File: src/rtl/hicore_de2ex_pipe.sv
// -----------------------------------------------------------------------------
// hicore_de2ex_pipe
//
// Decode-to-execute pipeline register with a two-entry skid buffer. It sits
// between decode and dispatch. Decode pushes one packed DE2EX word per
// valid/ready handshake, and dispatch pops from the head entry. The ready seen
// by decode is derived only from registered state, so a dispatch stall never
// reaches decode combinationally. The skid entry absorbs the one beat that
// decode may already have in flight when the head stalls.
//
// The block also reports read-after-write hazards. It compares decode's rs1
// and rs2 against the rd of every buffered instruction that still has to
// write the register file.
//
// Ports
//   clk            in   1        core clock, rising edge
//   rst_n          in   1        asynchronous active-low reset
//   i_dec_valid    in   1        decode has an instruction
//   i_dec_ready    out  1        pipe accepts a beat (skid entry empty)
//   i_dec_info     in   INFO_W   packed decode info
//                                [0] nop/except, [4:1] unit select,
//                                [11:7] rd index, [12] rd write needed
//   o_de2ex_valid  out  1        head entry valid toward dispatch
//   o_de2ex_ready  in   1        dispatch accepts the head entry
//   o_de2ex_info   out  INFO_W   head entry info
//   i_flush        in   1        redirect: drop buffered and incoming beats
//   i_rs1_idx      in   RFIDX_W  decode rs1 index for the hazard check
//   i_rs2_idx      in   RFIDX_W  decode rs2 index for the hazard check
//   o_rs1_hit      out  1        rs1 matches a buffered pending rd
//   o_rs2_hit      out  1        rs2 matches a buffered pending rd
//   o_occupancy    out  2        number of entries held (0..2)
// -----------------------------------------------------------------------------
module hicore_de2ex_pipe #(
  parameter int INFO_W  = 32,
  parameter int RFIDX_W = 5
) (
  input  logic               clk,
  input  logic               rst_n,
  input  logic               i_dec_valid,
  output logic               i_dec_ready,
  input  logic [INFO_W-1:0]  i_dec_info,
  output logic               o_de2ex_valid,
  input  logic               o_de2ex_ready,
  output logic [INFO_W-1:0]  o_de2ex_info,
  input  logic               i_flush,
  input  logic [RFIDX_W-1:0] i_rs1_idx,
  input  logic [RFIDX_W-1:0] i_rs2_idx,
  output logic               o_rs1_hit,
  output logic               o_rs2_hit,
  output logic [1:0]         o_occupancy
);

  // Field positions inside the packed decode word.
  localparam int NOP_BIT  = 0;
  localparam int RD_LSB   = 7;
  localparam int RDEN_BIT = 12;

  typedef enum logic [1:0] {
    ST_EMPTY = 2'd0,
    ST_HEAD  = 2'd1,
    ST_FULL  = 2'd2
  } state_t;

  state_t              r_state;
  state_t              w_state_nxt;
  logic [INFO_W-1:0]   r_head_info;
  logic [INFO_W-1:0]   r_skid_info;

  logic w_head_vld;
  logic w_skid_vld;
  logic w_push;
  logic w_pop;
  logic w_ld_head_in;
  logic w_ld_head_skid;
  logic w_ld_skid;

  // An entry is a RAW hazard source when it is valid, really writes rd,
  // is not a nop/exception, and rd matches a nonzero source index
  // (x0 is hardwired, so it never creates a dependency).
  function automatic logic f_rd_hit(
    input logic               vld,
    input logic               rd_need,
    input logic               nop,
    input logic [RFIDX_W-1:0] rd,
    input logic [RFIDX_W-1:0] rs
  );
    f_rd_hit = vld & rd_need & ~nop & (rd == rs) & (rs != '0);
  endfunction

  assign w_head_vld = (r_state != ST_EMPTY);
  assign w_skid_vld = (r_state == ST_FULL);

  // Ready depends only on the state register, never on o_de2ex_ready.
  assign i_dec_ready = ~w_skid_vld;

  assign w_push = i_dec_valid & i_dec_ready & ~i_flush;
  assign w_pop  = w_head_vld & o_de2ex_ready;

  // Next-state and load-enable logic.
  always_comb begin
    w_state_nxt    = r_state;
    w_ld_head_in   = 1'b0;
    w_ld_head_skid = 1'b0;
    w_ld_skid      = 1'b0;
    if (i_flush) begin
      // A concurrent pop has already been seen by dispatch this cycle.
      // The info registers keep stale data because they are invalid.
      w_state_nxt = ST_EMPTY;
    end else begin
      case (r_state)
        ST_EMPTY: begin
          if (w_push) begin
            w_state_nxt  = ST_HEAD;
            w_ld_head_in = 1'b1;
          end
        end
        ST_HEAD: begin
          if (w_push && w_pop) begin
            w_ld_head_in = 1'b1;
          end else if (w_push) begin
            w_state_nxt = ST_FULL;
            w_ld_skid   = 1'b1;
          end else if (w_pop) begin
            w_state_nxt = ST_EMPTY;
          end
        end
        ST_FULL: begin
          // Ready is low here, so no push can arrive. The skid entry
          // advances into the head only after the head leaves.
          if (w_pop) begin
            w_state_nxt    = ST_HEAD;
            w_ld_head_skid = 1'b1;
          end
        end
        default: begin
          w_state_nxt = ST_EMPTY;
        end
      endcase
    end
  end

  // ---- state register ----
  always_ff @(posedge clk or negedge rst_n) begin
    if (!rst_n) begin
      r_state <= ST_EMPTY;
    end else begin
      r_state <= w_state_nxt;
    end
  end

  // ---- head / skid data registers ----
  always_ff @(posedge clk or negedge rst_n) begin
    if (!rst_n) begin
      r_head_info <= '0;
      r_skid_info <= '0;
    end else begin
      if (w_ld_head_in) begin
        r_head_info <= i_dec_info;
      end else if (w_ld_head_skid) begin
        r_head_info <= r_skid_info;
      end
      if (w_ld_skid) begin
        r_skid_info <= i_dec_info;
      end
    end
  end

  assign o_de2ex_valid = w_head_vld;
  assign o_de2ex_info  = r_head_info;

  always_comb begin
    o_occupancy = 2'd0;
    case (r_state)
      ST_HEAD: o_occupancy = 2'd1;
      ST_FULL: o_occupancy = 2'd2;
      default: o_occupancy = 2'd0;
    endcase
  end

  // Hazard hits are suppressed while a flush is in progress.
  // Everything buffered is about to be discarded in that cycle.
  assign o_rs1_hit = ~i_flush & (
    f_rd_hit(w_head_vld, r_head_info[RDEN_BIT], r_head_info[NOP_BIT],
             r_head_info[RD_LSB +: RFIDX_W], i_rs1_idx) |
    f_rd_hit(w_skid_vld, r_skid_info[RDEN_BIT], r_skid_info[NOP_BIT],
             r_skid_info[RD_LSB +: RFIDX_W], i_rs1_idx));

  assign o_rs2_hit = ~i_flush & (
    f_rd_hit(w_head_vld, r_head_info[RDEN_BIT], r_head_info[NOP_BIT],
             r_head_info[RD_LSB +: RFIDX_W], i_rs2_idx) |
    f_rd_hit(w_skid_vld, r_skid_info[RDEN_BIT], r_skid_info[NOP_BIT],
             r_skid_info[RD_LSB +: RFIDX_W], i_rs2_idx));

endmodule
File: config.mk
export PLATFORM = asap7
export DESIGN_NAME = hicore_de2ex_pipe
export DESIGN_NICKNAME = d
export VERILOG_FILES = /design/src/rtl/hicore_de2ex_pipe.sv
export SDC_FILE = /design/constraint.sdc
export NUM_CORES = 1
export LEC_CHECK = 0
export BUFFER_PORTS_ARGS = -buffer_cell BUFx2_ASAP7_75t_R
export CAP_MARGIN = 0
export CORE_MARGIN = 3
export CORE_UTILIZATION = 30
export CORNER = WC
export DETAILED_ROUTE_END_ITERATION = 6
export GPL_TIMING_DRIVEN = 0
export PLACE_DENSITY = 0.61
export SYNTH_ARGS = -nofsm -noshare
export SYNTH_HDL_FRONTEND = slang
export SYNTH_SLANG_ARGS = --single-unit
File: constraint.sdc
# times in ps, capacitances in fF
create_clock -name clk -period 420 [get_ports clk]
set_clock_uncertainty 5 [all_clocks]
set_input_delay 84 -clock clk [delete_from_list [all_inputs] [get_ports clk]]
set_output_delay 84 -clock clk [all_outputs]
set_load 2 [all_outputs]
### Yosys cells after proc, flatten, opt, wreduce, memory -nomap -nowiden

Cells that the tools add are included.

* register bits: 66
* bits of input ports: 47
* output and inout port bits: 38
* logic and storage cells: 63

* equality and inequality tests: 10
* muxes and demuxes: 20
* bitwise logic cells: 23
* reduce and logical (&&, ||, !) cells: 7

Operators by type and width (number)
* 2-to-1 mux 32 bit: 2
* == test 5 bit: 4
* AND 1 bit: 17
* 2-to-1 mux 2 bit: 6
* nonzero test 5 bit: 2
* 2-to-1 mux 1 bit: 9
* inequality test 3 bit, second input constant: 2
* case mux 2 bit (3 select lines): 1
* inequality test 4 bit, second input constant: 1
* NOT 1 bit: 4
* case mux 2 bit (2 select lines): 1
* AND reduction 4 bit: 1
* nonzero test 2 bit: 2
* inequality test 3 x 2 -> 1 bit, second input constant: 1
* == test 2 x 1 -> 1 bit, second input constant: 1
* == test 2 bit, second input constant: 1
* logical NOT 2 bit: 1
* OR 1 bit: 2
* case mux 1 bit (2 select lines): 1
* logical AND 1 bit: 1

### Logic depth before layout (Yosys ltp)

Gate-level depths: netlist of the first run.

* depth after elaboration: 9
* gate-level depth with buffers: 7
* gate-level depth less buffers: 5

### Least setup slack after synthesis of the first run

Ideal clock, no wire load.

* kind: reg2out
* from: register r_skid_info[10]
* to: output port o_rs1_hit
* arrival time: 335.6 ps
* data required time: 331.0 ps
* path slack: -4.6 ps
* stages on the path, launching flop included: 6
* path buffers: 1
* path through: DFFASRHQNx1 -> XOR2x2 -> AND4x1 -> AND5x1 -> OA211x2 -> BUFx2

* cells in the longest elaborated chain, start to end: 5

RTL lines
* from (decl): RTL line 67 `logic [INFO_W-1:0] r_skid_info;`
* from (signal assigned): RTL line 163 `r_skid_info <= i_dec_info;`
* == test 5 bit: RTL line 87 `f_rd_hit = vld & rd_need & ~nop & (rd == rs) & (rs != '0);`
* AND 1 bit (2 in series): RTL line 87
* OR 1 bit: RTL line 184 `r_head_info[RD_LSB +: RFIDX_W], i_rs1_idx) |`
* AND 1 bit: RTL line 182 `assign o_rs1_hit = ~i_flush & (`
* to (decl): RTL line 48 `output logic o_rs1_hit,`

Every way passes these cells.

### Worst setup path in the final report of the first run

* from: register r_head_info[9], in the netlist o_de2ex_info[9]
* to: output port o_rs2_hit

* cells in the longest elaborated chain, start to end: 5

RTL lines
* from (decl): RTL line 66 `logic [INFO_W-1:0] r_head_info;`
* from (signal assigned): RTL line 158 `r_head_info <= i_dec_info;`
* from (signal assigned): RTL line 160 `r_head_info <= r_skid_info;`
* == test 5 bit: RTL line 87
* AND 1 bit (2 in series): RTL line 87
* OR 1 bit: RTL line 190 `r_head_info[RD_LSB +: RFIDX_W], i_rs2_idx) |`
* AND 1 bit: RTL line 188 `assign o_rs2_hit = ~i_flush & (`
* to (decl): RTL line 49 `output logic o_rs2_hit,`

Every way passes these cells.

==> out/metrics.cfg, run 1 <==
[status]
status = finished, violations left
violations = setup timing

[route]
ant_nets = 0
wirelength_um = 1480
route.vias.total = 4009
drtIter0Drc = 95
drc_errors = 0
first_pass_iters = 4
wl_per_cell_um = 2.38
vias_per_cell = 6.45

[die]
core-area_um2 = 179
die_height_um = 19.6
die_area_um2 = 383
initial_core_util = 0.309
die-width_um = 19.6
pin_count = 85
row_count = 49

[synth]
synthTopCellsByCount = 66 x DFFASRHQNx1, 37 x AO21x1, 36 x AND5x1, 34 x INVx1, 33 x NOR2x1
ys_async_sr_fraction = 1.00
synth_area_leaders = DFFASRHQNx1 45%, AOI211x1 10%, AND5x1 7.6%, AO21x1 5.8%, XOR2x2 5.8%
synth.distinct_cells = 28
synthesis.area_um2 = 55.3
yosysMostFrequentCell = DFFASRHQNx1
synth-main-ff-cell = DFFASRHQNx1
syn_area_per_cell_um2 = 0.160
yosysTopAreaCell = DFFASRHQNx1
syn_inst = 345
synth_top_area_frac = 0.452
ys_ff_latch = 66
ys_seq_area_frac = 0.452
yosys_warnings = 1

[final_layout]
drive_gt1_frac = 0.401
syn2layout_area_growth_pct = 28.2
final_area_um2 = 70.9
fillers = 893
final-seq-area_um2 = 25.0
postLayoutCoreUtil = 0.396
antenna_cells = 0
multiInputGateArea_um2 = 24.4
final_net_count = 566
final_cells = 622

[placement]
port_buffers = 84
gp_congestion = 0.527
post-place-ws_ps = -45.8
dpl.hpwl_um = 1150
placed_cell_area_um2 = 67.9
dp_cells = 594

[clocking]
cts.sinks = 66
clock_path_buffers = 2
numCtsBuffers = 9
htreeDepth = 3
insertion_delay_ps = 91
cts-root-buf = BUFx4
tritoncts = done
clk_pin_slew_ps = 31

[sta]
post-route-min-period_ps = 532
tightest_slew_ps = 82.8
slew_viol_final = 0
slew_headroom = 0.741
grt_setup_unrepaired = yes
setup_viol = 2
setup_slack_ps = -112
holdWs_ps = 5.85
finalCritPeriodShare = 1.27
hold_viol = 0
fmax_mhz = 1880

[setup_path]
worstPathArrival_ps = 443
reg2reg_to = o_de2ex_info[23]
startpoint_type = flip-flop
reg2reg_slack_ps = 35
worstReg2RegStart = r_state[1]
crit_path_end_kind = output port
critPathLaunch = o_de2ex_info[9]
required_ps = 331
path_max_fanout = 4
cp-endpoint = o_rs2_hit
criticalPathCategory = reg2out
reg2reg_depth = 6

[flow_run]
drv_cap = 0

[global_route]
grt-ovfl-total = 0
grt_pass1_vias = 3949
grt_pass1_wl_um = 2240
grt_usage = 0.0465
grt_max_degree = 30

[power_and_ir_drop]
peakVddDrop_uv = 1900
power_density_nw_per_um2 = 6670
power.leakage_uw = 0.708

[min_path]
hold_class = in2reg

## registers in the layout, indices dropped and copies added (netlist names)
register / count
o_de2ex_info: 32
r_skid_info: 32
r_state: 2
## cells by family after synthesis
group                     after synthesis  share of synthesized area
AOI/OAI and AO/OA                     102                      0.222
other                                   1                   0.000790
xor gates and xnor gates               20                     0.0580
and+or+nand+nor                        85                      0.161
buffers and inverters                  71                      0.106
DFF                                    66                      0.452
## placed cells by master (no fill, tap or decap)
master,count
AO21x1,37
AND2x2,1
BUFx4,9
INVx3,2
OR5x1,2
AND4x1,4
OA22x2,1
BUFx3,8
BUFx6f,8
INVx2,2
TIEHIx1,66
BUFx10,3
AND3x1,1
BUFx2,107
OA21x2,2
AND5x2,1
NAND2x1,3
DFFASRHQNx1,66
BUFx8,1
OA211x2,2
AND4x2,1
OR2x2,1
XOR2x2,20
INVx4,2
OR4x2,1
NAND2x2,1
INVx1,34
AND5x1,36
NOR2x1,33
AOI211x1,32
BUFx12f,7
BUFx16f,2
AO21x2,28
## through the flow
step,TNS (ps),total power (uW)
finish,-223,473
detailed placement,-91.1,355
floorplan,-0.444,312
CTS,-230,477
global placement,-86.2,352
global route,-255,493
## cell type report
type,count,area share
Clock inverter,2,0.00247
Tap cell,98,0.0403
Multi-Input combinational cell,207,0.344
Sequential cell,66,0.353
Clock buffer,14,0.0251
Tie cell,66,0.0407
Timing Repair Buffer,100,0.113
Buffer,31,0.0569
Inverter,38,0.0247
## power breakdown
part	internal (uW)	total (uW)	switching [uW]
registers	174	202	27.5
clock network	63.3	115	52.0
logic	89.0	156	66.4
## worst max-delay path, cell delays in order, from the launching register on
cell and delay (ps):
DFFASRHQNx1 116, XOR2x2 61, AND4x1 46, AND5x1 61, OA211x2 42, BUFx6f 26
## per-layer routing
metal | part of all wire | routed length, um | vias up | track usage
M2 | 0.38 | 562 | 2226 | 0.0959
M5 | 0.064 | 95 | 0 | 0.0233
M6 | 0 | 0 | 0 | 0
M4 | 0.12 | 174 | 64 | 0.0268
M1 | - | - | 1515 | -
M3 | 0.44 | 648 | 204 | 0.0836
M7 | 0 | 0 | - | 0
## repair_timing
action | in CTS | in global routing
resized for setup | 6 | 5
gates cloned | 0 | 0
endpoints found under the hold margin | 10 | 10
pin swaps | 8 | 0
setup endpoints to repair | 2 | 5
setup buffers | 11 | 1
hold buffers | 1 | 1
## worst min path at each step
stage                               start  slack [ps]               end  depth (start not counted)
after floorplan                     rst_n          51   o_de2ex_info[0]                          0
after global placement    r_skid_info[19]         103   r_skid_info[19]                          2
after detailed placement            rst_n          83  o_de2ex_info[24]                          1
after CTS                           rst_n         0.4  o_de2ex_info[29]                          2
after global routing              i_flush         0.5        r_state[0]                          2
final                             i_flush           6        r_state[0]                          2
Power figures use the tool's default switching activity.
==> run 2, diff against run 1 <==
CORE_UTILIZATION = 51   (was 30)
MAX_ROUTING_LAYER = M5   (was unset)
PLACE_DENSITY = 0.88   (was 0.61)
==> run 2 against run 1 <==
The flow still finishes with violations (setup timing). Flip-flop and latch count did not move. Critical path type unchanged. Clock power decreased by 18%. Cell count up 2.1%. Critical path depth is the same. Sequential power is essentially flat. Largest power group unchanged. Global-route usage grew 3.4 points. Register-to-register slack got worse by 46 ps.
==> out/metrics.cfg, run 2 (synthesis gave the netlist of run 1 again) <==
[sta]
setup_viol = 29
grt_setup_unrepaired = yes
post-route-min-period_ps = 545
setup_tns_ps = -462
tightest_slew_ps = 87.3
slew_viol_final = 0
finalCritPeriodShare = 1.30
holdWs_ps = 15.9
slew_headroom = 0.727
setup_slack_ps = -125
fmax_mhz = 1830
hold_viol = 0

[placement]
dpl.hpwl_um = 1070
placed_cell_area_um2 = 67.1
port_buffers = 84
gp_congestion = 0.587

[clocking]
tritoncts = done
clk_pin_slew_ps = 55
clock_path_buffers = 2
cts.sinks = 66
numCtsBuffers = 9
cts-root-buf = BUFx2
htreeDepth = 3
insertion_delay_ps = 98

[route]
wirelength_um = 1440
dr_wl_m3_um = 685
dr_wl_m4_um = 209
ant_nets = 0
first_pass_iters = 3
top_layer_used = M5
drc_errors = 0
vias_per_cell = 6.81
route.vias.total = 4327
wl_per_cell_um = 2.26
wl_m2_um = 446
drtIter0Drc = 57

[setup_path]
path_max_fanout = 4
reg2reg_depth = 8
startpoint_type = flip-flop
worstPathArrival_ps = 456
crit_path_end_kind = output port
reg2reg_slack_ps = -11
critPathLaunch = r_skid_info[10]
reg2reg_to = o_de2ex_info[9]
required_ps = 331
criticalPathCategory = reg2out
worstReg2RegStart = r_state[0]
cp-endpoint = o_rs1_hit

[power_and_ir_drop]
peakVddDrop_uv = 2570
power_density_nw_per_um2 = 6290
total_power_uw = 458
power.leakage_uw = 0.748

[global_route]
grt-ovfl-total = 0
grt_pass1_wl_um = 2100
grt_pass1_vias = 3822
grt_max_degree = 30
grt_usage = 0.0806

[status]
status = finished, violations left
violations = setup timing

[final_layout]
postLayoutCoreUtil = 0.704
layout_common_cells = 147 x BUFx2, 66 x DFFASRHQNx1, 66 x TIEHIx1
final_area_um2 = 72.9
antenna_cells = 0
final_net_count = 603
drive_gt1_frac = 0.442
final-seq-area_um2 = 25.0
syn2layout_area_growth_pct = 31.8
fillers = 481
final_common_cell = BUFx2
multiInputGateArea_um2 = 24.5

[die]
die_height_um = 16.4
row_count = 37
core-area_um2 = 104
pin_count = 85
die_area_um2 = 270
die-width_um = 16.4
initial_core_util = 0.534

[min_path]
hold_class = in2reg

[flow_run]
drv_cap = 0

[run 2: changes by cell type in the layout (fill, tap and decap cells not counted), moves of 2 or more]
cell    change
BUFx10      -2
BUFx12      +2
BUFx2      +40
BUFx3       +4
BUFx4       -9
[run 2: what timing repair did]
item | CTS | global route
setup buffers | 7 | 9
hold buffers | 6 | 30
endpoints found under the setup margin | 4 | 6
gates resized for setup | 14 | 16
pin swaps | 6 | 8
hold endpoints to repair | 21 | 42
[run 2: per-layer routing]
metal  vias to the layer above  global-route usage
M7                           -                   -
M6                           0                   -
M5                           0              0.0332
M4                          67              0.0300
M3                         394               0.115
M2                        2277               0.126
M1                        1589                   -
[run 2: power breakdown]
part / switching (uW) / internal [uW]
clock: 52.2 / 41.6
combinational: 68.7 / 93.1
sequential: 28.7 / 174
total: 150 / 308
[run 2: area by class of cell]
type,count,area share
flip-flops and latches,66,0.343
well taps,74,0.0296
inverters,38,0.0252
tie cells,66,0.0396
multi-input cells,207,0.336
clock buffers,13,0.0176
repair buffers,137,0.150
clock inverters,3,0.00340
plain buffers,31,0.0550
[run 2: how the worst min path moves through the flow]
stage	from	endpoint	slack, ps	cells past startpoint
floorplan	rst_n	o_de2ex_info[0]	51	0
global placement	r_skid_info[16]	r_skid_info[16]	103	2
detailed placement	rst_n	o_de2ex_info[5]	94	1
CTS	i_dec_info[2]	r_skid_info[2]	0.1	2
global route	i_flush	r_state[0]	8	3
finish	i_flush	r_state[0]	16	3
[run 2: critical path, stage by stage, from the launching register on]
cell and delay, ps:
DFFASRHQNx1 128, XOR2x2 67, AND4x1 43, AND5x1 53, OA211x2 42, BUFx6f 26
[run 2: per-stage QoR]
stage | setup WS, ps | std cells
floorplan | -0.439 | 410
global placement | -41.7 | 568
detailed placement | -42.7 | 570
CTS | -126 | 597
global route | -141 | 635
finish | -125 | 635
==> run 3, diff against run 2 <==
REMOVE_ABC_BUFFERS = 1   (was unset)
==> run 3 against run 2 <==
Critical endpoint is now o_rs2_hit. Final area is 1.6% higher. Combinational power hardly changed. Maximum frequency is essentially flat. Non-clock buffer count down 6. Flip-flop and latch count unchanged. Critical path type unchanged. Worst setup slack better by 0.32 ps. Via count up 2.5%. Register-to-register slack about the same. The run still ends with setup timing unresolved. Utilization rose by 1.1 points.
==> out/metrics.cfg, run 3 (synthesis gave the netlist of run 1 again) <==
[sta]
post-route-min-period_ps = 545
holdWs_ps = 10.2
hold_viol = 0
slew_headroom = 0.324
finalCritPeriodShare = 1.30
fmax_mhz = 1830
setup_viol = 20
setup_slack_ps = -125
grt_setup_unrepaired = yes
slew_viol_final = 0
tightest_slew_ps = 216
setup_tns_ps = -331

[setup_path]
path_cells = XOR2x2 -> AND4x1 -> AND5x1 -> OA211x2 -> BUFx6f
criticalPathCategory = reg2out
required_ps = 331
reg2reg_depth = 8
crit_buf_inv = 1
cpMaxStageDelayCell = DFFASRHQNx1
path_max_fanout = 4
worstPathArrival_ps = 456
path_delay_family = flip-flops
worstReg2RegStart = r_state[0]
reg2reg_slack_ps = -10
startpoint_type = flip-flop
cpPeakStageDelay_ps = 127
reg2reg_to = o_de2ex_info[12]
crit_path_end_kind = output port

[route]
wirelength_um = 1530
first_pass_iters = 3
vias_per_cell = 7.03
drc_errors = 0
route.vias.total = 4434
ant_nets = 0
wl_per_cell_um = 2.43
drtIter0Drc = 114

[final_layout]
drive_gt1_frac = 0.438
fillers = 456
final-seq-area_um2 = 25.0
layout_common_cells = 137 x BUFx2, 66 x DFFASRHQNx1, 66 x TIEHIx1
final_cells = 631
final_area_um2 = 74.1
postLayoutCoreUtil = 0.715
multiInputGateArea_um2 = 24.6
antenna_cells = 0
final_common_cell = BUFx2
syn2layout_area_growth_pct = 33.9
final_net_count = 599

[die]
die_area_um2 = 270
pin_count = 85
initial_core_util = 0.534
row_count = 37
die-width_um = 16.4
core-area_um2 = 104
die_height_um = 16.4

[status]
status = finished, violations left
violations = setup timing

[placement]
gp_congestion = 0.560
placed_cell_area_um2 = 65.0
dp_cells = 546
port_buffers = 84
dpl.hpwl_um = 970

[global_route]
grt_max_degree = 38
grt-ovfl-total = 0
grt_usage = 0.0813
grt_pass1_vias = 3759
grt_pass1_wl_um = 2130

[min_path]
min_from = i_dec_info[15]
min_path_cells = 2
hold_class = in2reg
hold_path_end = r_skid_info[15]

[clocking]
cts-root-buf = BUFx2
insertion_delay_ps = 95
numCtsBuffers = 9
htreeDepth = 3
cts.sinks = 66
clock_path_buffers = 2
tritoncts = done
clk_pin_slew_ps = 52

[power_and_ir_drop]
peakVddDrop_uv = 2840
power_density_nw_per_um2 = 6410
power.leakage_uw = 0.798

[flow_run]
drv_cap = 0

[run 3: changes by cell type in the layout (fill, tap and decap cells not counted), sizes merged]
| cell | before | now |
|---|---|---|
| BUF | 181 | 178 |
| OR4 | 1 | 2 |
| INV | 41 | 39 |
[run 3: worst max path at each step]
| stage | end | cells past startpoint | startpoint |
|---|---|---|---|
| floorplan | o_de2ex_info[10] | 3 | r_state[0] |
| global placement | o_de2ex_info[27] | 4 | r_state[0] |
| detailed placement | o_de2ex_info[21] | 5 | o_de2ex_ready |
| CTS | o_rs1_hit | 5 | o_de2ex_info[8] |
| global route | o_rs2_hit | 5 | r_skid_info[9] |
| finish | o_rs2_hit | 5 | r_skid_info[9] |
[run 3: report_power, final]
group	switching (uW)	leakage [uW]	total (uW)	internal, uW
logic	69.4	0.611	165	95.4
registers	28.8	0.157	203	174
clock network	49.2	0.0302	107	57.5
[run 3: cell type report]
cell class              count  area share
multi-input cells         208       0.333
repair buffers            162       0.212
well taps                  74      0.0291
repair inverters            1    0.000787
flip-flops and latches     66       0.338
inverters                  38      0.0244
clock buffers              16      0.0244
tie cells                  66      0.0390
[run 3: repair_timing]
action                                  in CTS  in global routing
resized for setup                           17                 30
hold buffers                                 4                 25
cloned                                       2                  4
endpoints found under the setup margin      49                 49
setup buffers                               21                 14
pin swaps                                   13                  9
hold endpoints to repair                    13                 28
[run 3: layer usage]
metal | global-route usage | share of wire | routed length [um] | up-vias
M1 | - | - | - | 1584
M2 | 0.138 | 0.34 | 526 | 2408
M3 | 0.113 | 0.46 | 707 | 383
M4 | 0.0331 | 0.15 | 223 | 59
M5 | 0.0232 | 0.049 | 75 | 0
M6 | - | 0 | 0 | 0
M7 | - | 0 | 0 | -
[run 3: per-stage QoR]
stage | setup WS (ps) | total power [uW]
2_1_floorplan | -193 | 305
3_3_place_gp | -311 | 344
3_5_place_dp | -115 | 351
4_1_cts | -124 | 464
5_1_grt | -143 | 491
6_report | -125 | 475
